<file path="config.mk">
export PLATFORM = ihp-sg13g2
export DESIGN_NAME = rxhexword
export DESIGN_NICKNAME = d
export VERILOG_FILES = /design/src/rtl/rxhexword.sv
export SDC_FILE = /design/constraint.sdc
export NUM_CORES = 1
export LEC_CHECK = 0
export ABC_AREA = 1
export BUFFER_PORTS_ARGS = -buffer_cell sg13g2_buf_4
export CAP_MARGIN = 20
export CELL_PAD_IN_SITES_DETAIL_PLACEMENT = 1
export CELL_PAD_IN_SITES_GLOBAL_PLACEMENT = 1
export CORE_UTILIZATION = 40
export CTS_BUF_LIST = sg13g2_buf_16
export CTS_CLUSTER_SIZE = 7
export DETAILED_ROUTE_END_ITERATION = 8
export GPL_ROUTABILITY_DRIVEN = 0
export PLACE_DENSITY = 0.78
export SLEW_MARGIN = 0
export SYNTH_ARGS = -nofsm -noshare
export SYNTH_HDL_FRONTEND = slang
export SYNTH_SLANG_ARGS = --single-unit
</file>
<file path="constraint.sdc">
create_clock -name i_clk -period 1.3 [get_ports i_clk]
set_clock_uncertainty 0.1 [all_clocks]
set_input_delay 0.195 -clock i_clk [delete_from_list [all_inputs] [get_ports i_clk]]
set_output_delay 0.195 -clock i_clk [all_outputs]
set_load 0.02 [all_outputs]
</file>
<file path="src/rtl/rxhexword.sv">
// Receive-side parser for "0x%08x\r\n"-style ASCII hex words arriving as UART bytes.
// Emits the parsed word with a one-cycle o_stb, or a one-cycle o_err for malformed/stalled frames.
module rxhexword #(
  parameter int unsigned MAX_DIGITS     = 8,
  parameter int unsigned TIMEOUT_CYCLES = 17360
) (
  input  logic        i_clk,
  input  logic        i_reset,
  input  logic        i_rx_stb,
  input  logic [7:0]  i_rx_data,
  output logic        o_stb,
  output logic [31:0] o_data,
  output logic        o_err,
  output logic        o_busy
);

  localparam int unsigned TW = (TIMEOUT_CYCLES > 1) ? $clog2(TIMEOUT_CYCLES + 1) : 1;
  localparam logic [TW-1:0] TLIM    = TW'(TIMEOUT_CYCLES);
  localparam logic [3:0]    CNT_MAX = 4'(MAX_DIGITS);

  typedef enum logic [1:0] {
    IDLE,
    ZERO,
    DIGITS
  } state_t;

  state_t        state_q, state_d;
  logic [3:0]    cnt_q, cnt_d;
  logic [31:0]   acc_q, acc_d;
  logic [TW-1:0] timer_q, timer_d;
  logic [31:0]   data_q, data_d;
  logic          stb_q, stb_d;
  logic          err_q, err_d;
  logic          busy_q;

  // Returns {is_hex, nibble} for an ASCII character.
  function automatic logic [4:0] hex_decode(input logic [7:0] c);
    logic [4:0] r;
    r = '0;
    if (c >= 8'h30 && c <= 8'h39)      r = {1'b1, 4'(c - 8'h30)};
    else if (c >= 8'h61 && c <= 8'h66) r = {1'b1, 4'(c - 8'h57)};
    else if (c >= 8'h41 && c <= 8'h46) r = {1'b1, 4'(c - 8'h37)};
    return r;
  endfunction

  logic [4:0] hex;
  assign hex = hex_decode(i_rx_data);

  always_comb begin
    state_d = state_q;
    cnt_d   = cnt_q;
    acc_d   = acc_q;
    timer_d = timer_q;
    data_d  = data_q;
    stb_d   = 1'b0;
    err_d   = 1'b0;
    if (i_rx_stb) begin
      timer_d = '0;
      unique case (state_q)
        IDLE: begin
          if (i_rx_data == 8'h30) state_d = ZERO;
        end
        ZERO: begin
          if (i_rx_data == 8'h78 || i_rx_data == 8'h58) begin
            state_d = DIGITS;
            acc_d   = '0;
            cnt_d   = '0;
          end else if (i_rx_data != 8'h30) begin
            err_d   = 1'b1;
            state_d = IDLE;
          end
        end
        DIGITS: begin
          if (hex[4]) begin
            if (cnt_q < CNT_MAX) begin
              acc_d = {acc_q[27:0], hex[3:0]};
              cnt_d = cnt_q + 4'd1;
            end else begin
              err_d   = 1'b1;
              state_d = IDLE;
            end
          end else if (i_rx_data == 8'h0d || i_rx_data == 8'h0a) begin
            state_d = IDLE;
            if (cnt_q != 4'd0) begin
              data_d = acc_q;
              stb_d  = 1'b1;
            end else begin
              err_d = 1'b1;
            end
          end else begin
            // '0' is a hex digit, so a non-digit here can never return to ZERO.
            err_d   = 1'b1;
            state_d = IDLE;
          end
        end
        default: state_d = IDLE;
      endcase
    end else if (state_q == IDLE || TIMEOUT_CYCLES == 0) begin
      timer_d = '0;
    end else if (timer_q == TLIM) begin
      err_d   = 1'b1;
      state_d = IDLE;
      timer_d = '0;
    end else begin
      timer_d = timer_q + TW'(1);
    end
  end

  always_ff @(posedge i_clk) begin
    if (i_reset) begin
      state_q <= IDLE;
      cnt_q   <= '0;
      acc_q   <= '0;
      timer_q <= '0;
      data_q  <= '0;
      stb_q   <= 1'b0;
      err_q   <= 1'b0;
      busy_q  <= 1'b0;
    end else begin
      state_q <= state_d;
      cnt_q   <= cnt_d;
      acc_q   <= acc_d;
      timer_q <= timer_d;
      data_q  <= data_d;
      stb_q   <= stb_d;
      err_q   <= err_d;
      busy_q  <= (state_d != IDLE);
    end
  end

  assign o_stb  = stb_q;
  assign o_err  = err_q;
  assign o_data = data_q;
  assign o_busy = busy_q;

endmodule

</file>
Yosys cells after proc, flatten, opt, wreduce, memory -nomap -nowiden:

Cells that the tools add are included.

* register bits: 88
* input bits: 11
* output and inout port bits: 35
* logic and storage cells: 80

* add/sub/neg operators: 5
* $lt $le $gt $ge: 7
* equality and inequality tests: 12
* multiplexer cells: 31
* bitwise gates (word level): 4
* reductions and logical operators: 13

Operator list (number)
* 32-bit 2-to-1 mux: 3
* 32-bit one-hot mux with 2 select lines: 1
* 8-bit by 4-bit == test with 1-bit output, second input constant: 2
* 8-bit by 7-bit == test with 1-bit output, second input constant: 2
* 8-bit by 7-bit greater-or-equal comparator with 1-bit output, second input constant: 2
* 8-bit by 7-bit less-or-equal comparator with 1-bit output, second input constant: 2
* 2-bit 2-to-1 mux: 8
* 15-bit by 1-bit adder with 15-bit output, second input constant: 1
* 15-bit == test, second input constant: 1
* 5-bit 2-to-1 mux: 3
* 4-bit 2-to-1 mux: 3
* 1-bit 2-to-1 mux: 10
* 5-bit AND reduction: 2
* 8-bit by 6-bit == test with 1-bit output, second input constant: 1
* 8-bit by 6-bit greater-or-equal comparator with 1-bit output, second input constant: 1
* 8-bit by 6-bit less-or-equal comparator with 1-bit output, second input constant: 1
* 8-bit by 6-bit != test with 1-bit output, second input constant: 1
* 4-bit one-hot mux with 2 select lines: 1
* 4-bit by 3-bit subtractor with 4-bit output, second input constant: 2
* 2-bit != test, second input constant: 3
* 2-bit one-hot mux with 3 select lines: 1
* 5-bit OR reduction: 1
* 4-bit by 1-bit adder with 4-bit output, second input constant: 1
* 4-bit < comparator, second input constant: 1
* 11 further kinds: 18

Logic depth before layout (Yosys ltp):

Gate-level depths: netlist (run 1).

* word-level depth: 9
* depth in mapped cells: 12
* depth with buffers taken out: 10

Least setup slack after synthesis (run 1):

Ideal clock, no wire load.

* path kind: in2reg
* start: input i_rx_data[7]
* end: register acc_q[0]
* library setup time: 0.128 ns
* data arrival time: 0.989 ns
* required time: 1.072 ns
* path slack: 0.084 ns
* stages: 11
* buffers on the path: 2
* cells stage by stage: inv_2 -> nand2_2 -> nor3_2 -> nand3_1 -> nand2_2 -> nand3_1 -> buf_8 -> inv_8 -> buf_16 -> nand2_2 -> a21oi_2

* longest elaborated chain between the ends: 8
* elaborated cells on any way between the ends: 21
* those cells by class: 6 x order compare; 4 x eq/ne; 6 x mux; 5 x reduce/logical

Ends and longest elaborated chain
* start: declaration: RTL line 10 `input logic [7:0] i_rx_data,`
* 8-bit by 7-bit greater-or-equal comparator with 1-bit output or 8-bit by 7-bit less-or-equal comparator with 1-bit output (tied branches): RTL line 42 `else if (c >= 8'h41 && c <= 8'h46) r = {1'b1, 4'(c - 8'h37)};`
* 1-bit logical AND: RTL line 42
* 5-bit 2-to-1 mux: RTL line 42
* 5-bit 2-to-1 mux: RTL line 41 `else if (c >= 8'h61 && c <= 8'h66) r = {1'b1, 4'(c - 8'h57)};`
* 5-bit 2-to-1 mux: RTL line 40 `if (c >= 8'h30 && c <= 8'h39) r = {1'b1, 4'(c - 8'h30)};`
* 32-bit 2-to-1 mux: RTL line 75 `if (cnt_q < CNT_MAX) begin`
* 32-bit 2-to-1 mux: RTL line 74 `if (hex[4]) begin`
* 32-bit one-hot mux with 2 select lines: RTL line 59 `unique case (state_q)`
* end signal: assignment: RTL line 113 `acc_q <= '0;`
* end signal: assignment: RTL line 122 `acc_q <= acc_d;`
* end: declaration: RTL line 29 `logic [31:0] acc_q, acc_d;`

Parallel ways exist; a longest one is shown, timed or not. The select of a mux whose other input is x is not followed.
A chain may end at the register's enable or synchronous reset.

Worst setup path after layout (run 1):

* start: register timer_q[0]
* end: register timer_q[12]

* longest elaborated chain between the ends: 2
* elaborated cells on any way between the ends: 3
* those cells by class: 1 x add/sub; 1 x eq/ne; 1 x reduce/logical

Ends and longest elaborated chain
* start: declaration: RTL line 30 `logic [TW-1:0] timer_q, timer_d;`
* start signal: assignment: RTL line 123 `timer_q <= timer_d;`
* branches (longest 2 deep; another with 15-bit by 1-bit adder with 15-bit output)

Several ways; the timed one is not identified.

==> results.txt, run 1 <==
* Synthesized area per cell: 16.9 um^2
- Final worst-path cycle share: 112%
- Overall die area: 30700 um^2
* Buffer depth of the longest clock path: 2
* First-pass GRT wire length: 24900 um
- At the end of the flow the core is filled with cells to 57.1%.
- Power density normalized to cell area: 607 nW/um^2
- Vias after detailed routing: 3766
- Portion of the post-synthesis area used by sequential elements: 54.9%
- After detailed routing, the Metal3 layer carries 6510 um of wire.
- Detailed Place HPWL: 11400 um
* R2R setup slack: -0.16 ns
- Count of clock tree sinks: 88
* Crit path capture type: flop
- The signal on the critical path passes through nand2_2 > nor3_2 > nand4_1 > buf_2 > nor3_2 > buf_2 > buf_1 > nor2_1 > nor3_1.
* Final Critical Period: 1.46 ns
* RSZ-0062 raised after global routing: true
- Total power consumption of the routed design: 6.59 mW
- The tool flagged a number of max-cap violations equal to 0.
- The worst setup path is of the reg -> reg kind.
* Die outline height: 175 um
- The flow ran to the end, but the final reports show violations.
* Net total in the final layout: 708
* Tap Cells: 0
- Largest delay share family, worst path: simple AND/OR/NAND/NOR gates
- After detailed routing, the wire length on Metal2 is 9480 um.
- The total count of max-transition violations in the final report is 0.
* Drt total wl: 16500 um
* TritonCTS clock tree: done
* Static Leak: 507 nW
- The number of antenna diodes in the final layout is 0.
- Horizontal die dimension: 175 um
- From synthesis to final layout, the design area changed by 38.3%.
- Via count of the first global-routing pass: 3917
- Total buffers and inverters traversed by the critical path: 3
- DRT Pass-1 Iters: 4
- Synthesis handed over a netlist of 464 instances.
- WL/cell: 23.5 um
- Yosys warning count: 1
- Most common cell after layout, fill and taps aside: sg13g2_tiehi
* Number of antenna violations at the first check in global routing: 0
* Highest Clock Rate: 686 MHz
- Once layout is done, the placed cells without fillers occupy 10900 um^2.
- Unique cell type count in the Yosys netlist: 30
* CP peak stage delay: 0.20 ns
* Most used cells in the layout excluding fill and tap cells: 88 x sg13g2_tiehi, 81 x sg13g2_dfrbpq_1, 71 x sg13g2_buf_1, 61 x sg13g2_inv_1, 54 x sg13g2_buf_4
- Transition time at the pin with the least slew margin: 0.260 ns
* CTS Hold Bufs: 0
* Row cnt: 36
- The most used flip-flop cell after synthesis is sg13g2_dfrbpq_1.
- After the first detailed-routing iteration, the DRC count stood at 162.
* CP max stage cell: sg13g2_dfrbpq_2
- Data on the critical path arrives at its endpoint at 1.43 ns.
* Starting Density: 41.3%
* Via-per-instance ratio: 5.36
* Number of failing setup endpoints in the final timing report: 13
- The final reports fail on max-fanout violations, negative setup slack.
- Synthesis inferred 88 register bits.
- The hold violation count in the final report was 0.
- Worst setup timing slack at the placement stage: -0.177 ns
- The root buffer cell chosen for the clock tree is sg13g2_buf_16.
- Post-synthesis instance area: 7850 um^2
- Worst skew pair latency: 0.21 ns
* Worst vdd rail ir drop: 7540 uV
- In this run the cell area measured after placement is 9560 um^2.
* Largest driver fanout on the critical path: 3
- At the worst endpoint, the required time is 1.27 ns.
- Of the cells placed in the final design, the portion with a size suffix greater than 1 is 29.4%.
- The floorplan step defined a core boundary enclosing 19000 um^2.
- The path class of the tightest hold or removal check is in -> reg.
- Setup slack after layout: -0.158 ns
* Max_slew headroom: 89.6%
* Aggregate global routing overflow: 0
- The finished layout holds 703 standard cells, fillers aside.
- Worst hold slack across all endpoints: 0.0445 ns
- Entering global routing, the biggest net connects 17 pins.
- Type of element launching the critical path: flop
- TritonCTS created 17 clock buffers.
- Detailed-routed wire length on Metal4: 564 um
- Adding up every negative setup slack in the final design gives -0.612 ns.
- Clock-pin slew of the registers on the worst-case setup and hold paths: 0.02 ns
- After detailed placement, the design holds a cell count of 646.
* Drc violations: 0
* # port buffers: 45
- In this run the remaining antenna-violating nets after routing total 0.
* I/O pin count: 46
- Number of H-tree branching levels: 4
- Total global-route track usage: 7.04%
- Max-fanout violation count: 1
* Count of fill cells added during filler insertion: 1271
## state kept, by name (all words and copies together), names as in the netlist
register,count
acc_q,32
o_data,32
timer_q,15
cnt_q,4
state_q,2
o_busy,1
o_err,1
o_stb,1
## logic make-up (layout without fill, tap and decap cells)
kind of cell	count (synthesis)	in the layout	share of synthesized area (%)
compound gates	113	113	15.3
xor+xnor	2	2	0.370
buf+inv	89	241	9.26
flops	88	88	54.9
other cells	1	88	0.0924
simple gates	171	171	20.1
## where the power goes
group | internal, mW | total (mW) | switching, mW
sequential | 3.67 | 3.67 | 0.0000613
clock | 1.90 | 2.78 | 0.872
combinational | 0.0417 | 0.142 | 0.0998
## area by class of cell
cell class,instances,area (um^2),share of cell area [%]
tie cells,88,639,5.88
clock inverters,8,43.5,0.401
clock buffers,17,771,7.10
repair buffers,154,1800,16.6
inverters,62,365,3.36
multi-input cells,286,2920,26.9
flip-flops and latches,88,4320,39.8
## final timing paths
| check | from | endpoint | cells past startpoint |
|---|---|---|---|
| hold reg to reg | o_data[18] | o_data[18] | 2 |
| setup reg to reg | timer_q[0] | timer_q[12] | 9 |
| setup / recovery | timer_q[0] | timer_q[12] | 9 |
| hold / removal | i_reset | cnt_q[0] | 2 |
## synth_stat cells (6+ instances only)
cell / count / area share (%)
sg13g2_dfrbpq_1: 88 / 55
sg13g2_inv_1: 59 / 4.1
sg13g2_o21ai_1: 44 / 5.1
sg13g2_nand3_1: 41 / 4.7
sg13g2_a21oi_1: 36 / 4.2
sg13g2_nand2_2: 35 / 4.9
sg13g2_a21oi_2: 30 / 5.5
sg13g2_nor2_1: 26 / 2.4
sg13g2_nand2_1: 21 / 1.9
sg13g2_nor3_1: 19 / 2.2
sg13g2_buf_1: 12 / 1.1
sg13g2_nor2b_1: 8 / 0.92
sg13g2_nand4_1: 7 / 0.97
sg13g2_buf_2: 6 / 0.69
## timing repair
item                       in CTS  in global routing
setup buffers                   8                 25
pin swaps                       5                 15
gates resized for setup        10                 45
setup endpoints to repair      80                 86
## per-layer routing
layer	GRT usage, %	vias up	share of wire (%)
Metal1	-	1998	-
Metal2	18.9	1695	57
Metal3	10.1	73	39
Metal4	0.118	0	3.4
Metal5	0	-	0
Note: power is estimated with default switching activity, not from simulation.
==> run 2, diff against run 1 <==
- HOLD_SLACK_MARGIN: default -> 0.1
==> run 2 against run 1 <==
The flow still finishes with violations (max-fanout violations, negative setup slack). Critical path depth did not move. Maximum frequency rose by 0.55%. Via count rose by 0.21%. Cell area rose by 0.15%. Worst hold slack improved by 0.086 ns. Sequential power about the same. Total power barely moved. Die area did not move. Flip-flop and latch count did not move. First-iteration DRC count increased by 5.6%. Worst setup slack improved by 0.0079 ns. Sequential share of layout area down 0.060 points. Critical endpoint unchanged.
==> results.txt, run 2 (synthesized netlist as in run 1, its figures left out) <==
- Net total in the final layout: 709
- The count of cells in the finished layout, fillers not included, comes to 704.
- Number of antenna violations at the first check in global routing: 0
* Antenna Diode Count: 0
* Core region area: 19000 um^2
* Worst vdd rail ir drop: 7560 uV
- The number of placed instances, taps included, is 646.
- The detail route stage leaves a number of antenna-violating nets equal to 0.
* Critical path data arrival time: 1.42 ns
* Drt total wl: 16600 um
- The clock passes through at most 2 buffers.
* Drc violations: 0
- CTS root buffer: sg13g2_buf_16
- TritonCTS built the clock tree.
* Max_slew headroom: 89.2%
- The number of clock buffers added by TritonCTS is 17.
- Violated checks: max-fanout violations, negative setup slack
- Of the cells placed in the final design, the portion with a size suffix greater than 1 is 29.4%.
- Before antenna repair, the detailed router went through 4 iterations.
- Aggregate global routing overflow: 0
- Transition time at the pin with the least slew margin: 0.272 ns
* Final worst-path cycle share: 112%
- Kind of path behind the tightest hold check: in -> reg
- The layout has 1272 filler cells.
- After legalization and detailed placement, the total HPWL measured 11400 um.
- Across the whole layout, storage elements account for 4320 um^2.
- Total global-route track usage: 7.04%
* Most common cell after layout, fill and taps aside: sg13g2_tiehi
* Most used cells in the layout excluding fill and tap cells: 88 x sg13g2_tiehi, 81 x sg13g2_dfrbpq_1, 71 x sg13g2_buf_1, 61 x sg13g2_inv_1, 54 x sg13g2_buf_4
* # port buffers: 45
* Run status: finished, violations left
- The hold violation count in the final report is 0.
* RSZ-0062 raised after global routing: true
- After detailed routing, no signal wire sits above Metal4.
- Metal2 routed wirelength after detailed routing: 9530 um
- Row cnt: 36
- The number of max-fanout violations in the final report came to 1.
- Max-slew violation count: 0
- Compared with the post-synthesis result, the final layout area differs by 38.5%.
* First-pass GRT wire length: 24900 um
* WL/cell: 23.5 um
* Overall die area: 30700 um^2
* Power density normalized to cell area: 606 nW/um^2
- Worst skew pair latency: 0.21 ns
- At the worst endpoint, the required time is 1.27 ns.
* Total power consumption of the routed design: 6.59 mW
- I/O pin count: 46
- Count of clock tree sinks: 88
- Final Critical Period: 1.45 ns
- In this run the horizontal extent of the chip is 175 um.
* Detailed-routed wire length on Metal4: 515 um
- Static timing analysis puts the maximum clock frequency at 690 MHz.
- From bottom edge to top edge, the die measures 175 um.
- Core occupancy in the finished layout: 57.2%
- Starting Density: 41.3%
- Static Leak: 505 nW
* Largest driver fanout on the critical path: 3
- In this run, the number of DRC markers left after iteration 0 of detailed routing was 171.
* Setup TNS: -0.611 ns
- The routed design uses 6530 um of Metal3 wire.
- The tool flagged a number of max-cap violations equal to 0.
* Crit path capture type: flop
- Clock-pin slew was measured on the worst setup and hold paths at 0.02 ns.
- Type of element launching the critical path: flop
- Via count of the first global-routing pass: 3925
* Via-per-instance ratio: 5.36
- The critical path is of the reg -> reg type.
- Setup violations remaining at the end of the flow were counted as 15.
- Entering global routing, the biggest net connects 17 pins.
* Vias after detailed routing: 3774
- The flow inserted 0 tap cells.
- In this run the number of H-tree levels came out at 4.
- Multi-input gate area: 2920 um^2
- Once routing completed, OpenROAD measured the worst setup slack at -0.150 ns.
run 2: changes by cell type in the layout (fill, tap and decap cells not counted), sizes merged:
cell,before,now
dlygate4sd3,0,1
run 2: per-stage QoR:
stage	hold slack, ns	setup slack, ns	instance area [um^2]
global route	0.128	-0.201	10900
detailed placement	0.180	-0.177	9560
floorplan	0.158	0.0835	8490
global placement	0.171	-0.150	9560
finish	0.130	-0.150	10900
CTS	0.117	0.000141	10500
run 2: layout make-up:
type,instances,share of cell area [%]
clock inverter,8,0.400
tie,88,5.87
sequential,88,39.7
multi-input combinational,286,26.8
clock buffer,17,7.09
timing repair buffer,155,16.7
inverter,62,3.35
run 2: critical path, cell delays in order, from the launching register on:
cell,delay [ns]
sg13g2_dfrbpq_2,0.20
sg13g2_nand2_2,0.07
sg13g2_nor3_2,0.14
sg13g2_nand4_1,0.18
sg13g2_buf_2,0.12
sg13g2_nor3_2,0.14
sg13g2_buf_2,0.13
sg13g2_buf_1,0.08
sg13g2_nor2_1,0.04
sg13g2_nor3_1,0.10
run 2: path summary, 6_finish.rpt:
path | end | start | cells after the start | slack (ns)
max | timer_q[12] | timer_q[0] | 9 | -0.15
min | o_err | i_rx_stb | 3 | 0.13
max reg2reg | timer_q[12] | timer_q[0] | 9 | -0.15
min reg2reg | o_data[18] | o_data[18] | 2 | 0.19
run 2: routing by layer:
| metal | vias to the layer above | GRT usage [%] |
|---|---|---|
| Metal1 | 2002 | - |
| Metal2 | 1701 | 18.9 |
| Metal3 | 71 | 10.1 |
| Metal4 | 0 | 0.118 |
| Metal5 | - | 0 |
run 2: what timing repair did:
item | in CTS | in global routing
gates resized for setup | 10 | 45
setup buffers | 8 | 25
endpoints found under the hold margin | 1 | 0
pin swaps | 5 | 15
cloned | 0 | 0
setup endpoints to repair | 80 | 86
hold buffers | 1 | 0
run 2: power breakdown:
part	internal (mW)	switching, mW
registers	3.67	0.0000604
clock network	1.90	0.870
logic	0.0433	0.100
==> run 3, diff against run 2 <==
- SETUP_SLACK_MARGIN: default -> 0.2
==> run 3 against run 2 <==
The run ends with max-fanout violations unresolved. Via count increased by 7.9%. Worst setup slack improved by 0.18 ns. Worst hold slack improved by 0.0091 ns. Die area unchanged. Largest cell class unchanged. Largest power group unchanged.
==> results.txt, run 3 (synthesized netlist as in run 1, its figures left out) <==
- CTS saw 88 sinks.
- Including well taps, the total number of placed cells is 643.
- For this design the static power due to leakage is 447 nW.
- The startpoint identified for the worst hold timing path is i_reset.
* Total global-route track usage: 7.99%
- Counting buffers and inverters, the worst setup path is 10 cells deep.
- Max-slew violation count: 0
- Placed Instance Area: 9520 um^2
- Internal: 5.63 mW
* I/O pin count: 46
- Via count of the first global-routing pass: 4146
- Across the VDD grid, the largest voltage drop is 8810 uV.
- Detailed Place HPWL: 11500 um
- The final reports fail on max-fanout violations.
- Start point of the critical path: timer_q[1]
* Combinational share of power: 2.6%
- On the critical path the largest part of the delay comes from simple AND/OR/NAND/NOR gates.
- Total buffers and inverters traversed by the critical path: 3
- Via-per-instance ratio: 5.50
- Switch Pwr: 0.988 mW
* Starting Density: 41.3%
- Kind of path behind the tightest hold check: in -> reg
* Final Critical Period: 1.27 ns
- Net total in the final layout: 745
- Number of hold violations in the final report: 0
* Drc violations: 0
* Area of all placed cells without fillers: 12200 um^2
- Vias after detailed routing: 4072
- Run status: finished, violations left
- Hold depth: 3
- Antenna Diode Count: 0
- The pre-antenna-repair detailed-routing pass consisted of 4 iterations.
- For this run, the slowest stage of the critical path takes 0.19 ns.
- Row cnt: 36
* Overall die area: 30700 um^2
- RR Endpoint: timer_q[1]
- The number of antenna violations at the first check in global routing came to 0.
- WL/cell: 26.4 um
- The count of nets left with antenna violations once routing finished came out at 0.
* TritonCTS clock tree: done
- Worst setup timing slack at the placement stage: -0.148 ns
- R2R setup slack: 0.03 ns
- The count of cells in the finished layout, fillers not included, comes to 740.
- The library cell used most frequently in the layout, excluding fill and tap cells, is sg13g2_tiehi.
- Crit path capture type: flop
- Along the worst path, the maximum fanout reaches 4.
- At the worst endpoint, the arrival time is 1.26 ns.
- Buffer depth of the longest clock path: 2
- MaxCap Viol Count: 0
* CP max stage cell: sg13g2_dfrbpq_2
- At the pin with the least slew margin, the transition time is 0.279 ns.
* Setup TNS: 0 ns
* Most prevalent standard cell on the critical path: sg13g2_nor2_2
- Worst min-delay path endpoint: acc_q[4]
- Critical-path cell list: buf_2 > nor2_2 > nand3b_1 > nor2_2 > nand3_1 > nand2_2 > nor2_2 > inv_4 > buf_8 > nor3_2
- The die is 175 um tall.
- After filler insertion, the fill cell instance count of the layout stands at 1184.
- RSZ-0062 raised after global routing: true
- Aggregate global routing overflow: 0
* Maximum number of pins on one net before global-route repair: 17
* Drt total wl: 19600 um
* Power share of the clock group: 41.9%
- Tap insertion was completed with 0 tapcells.
- Clock-pin slew was measured on the worst setup and hold paths at 0.03 ns.
* Fraction of layout instances using a drive strength above 1: 36.9%
- After layout, the worst path uses 97.9% of the clock period.
- The library cells used most frequently in the layout, excluding fill and tap cells, are 88 x sg13g2_tiehi, 82 x sg13g2_dfrbpq_1, 79 x sg13g2_buf_1, 57 x sg13g2_inv_1, 51 x sg13g2_buf_4.
- Reg-to-Reg Start: timer_q[1]
- The number of max-fanout violations in the final report was 1.
- The first global-routing pass estimated 27900 um of wire.
- # port buffers: 45
- CTS root buffer: sg13g2_buf_16
* Power density normalized to cell area: 542 nW/um^2
- Of the total power, the share spent switching nets is 14.9%.
- Type of element launching the critical path: flop
- The share of total power dissipated in sequential elements is 55.5%.
- The H-tree generated during clock tree synthesis spans 4 levels.
* Max_slew headroom: 88.9%
* Worst skew pair latency: 0.22 ns
- Total power consumption of the routed design: 6.61 mW
- Data required time of the worst path: 1.29 ns
- Counting the buffers created by CTS gives 17.
- Type of the worst setup path: reg -> reg
* Syn-to-layout area delta: 55.5%
* Starting DRC count in detailed routing: 288
- In the post-route analysis, the smallest setup slack over all paths is 0.0272 ns.
- Worst hold slack across all endpoints: 0.139 ns
* Highest Clock Rate: 786 MHz
- The region available for standard cell placement spans 19000 um^2.
* Worst-case reg-to-reg path depth: 10
- Horizontal die dimension: 175 um
* Number of failing setup endpoints in the final timing report: 0
* Core occupancy in the finished layout: 64.3%
-- run 3: cell types whose count changed in the layout (fill, tap and decap cells not counted), sizes merged --
| cell | delta |
|---|---|
| buf | +35 |
| dlygate4sd3 | +1 |
-- run 3: worst reg2reg max path, stage by stage, from the launching register on --
cell,delay [ns]
sg13g2_dfrbpq_2,0.19
sg13g2_buf_2,0.08
sg13g2_nor2_2,0.08
sg13g2_nand3b_1,0.12
sg13g2_nor2_2,0.09
sg13g2_nand3_1,0.12
sg13g2_nand2_2,0.07
sg13g2_nor2_2,0.06
sg13g2_inv_4,0.08
sg13g2_buf_8,0.10
sg13g2_nor3_2,0.04
-- run 3: how the worst max path moves through the flow --
stage,end
floorplan,acc_q[0]
global placement,acc_q[19]
detailed placement,acc_q[20]
CTS,timer_q[14]
global route,acc_q[0]
finish,timer_q[1]
-- run 3: repair_timing --
item                       4_1_cts  5_1_grt
setup buffers                   53       17
hold endpoints to repair         4        0
pin swaps                       51       36
hold buffers                     2        0
gates resized for setup         91       76
setup endpoints to repair       87       88
-- run 3: cell type report --
class | instances | area (um^2) | area share (%)
Timing Repair Buffer | 191 | 2920 | 23.9
Tie cell | 88 | 639 | 5.23
Clock inverter | 8 | 43.5 | 0.357
Inverter | 62 | 410 | 3.36
Sequential cell | 88 | 4320 | 35.4
Clock buffer | 17 | 771 | 6.31
Multi-Input combinational cell | 286 | 3110 | 25.5
-- run 3: power groups by stage --
stage | Clock, mW | Sequential, mW | Combinational [mW]
after detailed placement | 0 | 3.70 | 0.129
final | 2.77 | 3.67 | 0.171
after global routing | 2.92 | 3.67 | 0.189
after CTS | 2.81 | 3.67 | 0.144
after floorplan | 0 | 3.70 | 0.0755
after global placement | 0 | 3.70 | 0.124
-- run 3: per-layer routing --
metal	wire [um]	track usage [%]
Metal2	12000	23.1
Metal3	6790	10.3
Metal4	764	0.162
Metal5	7	0
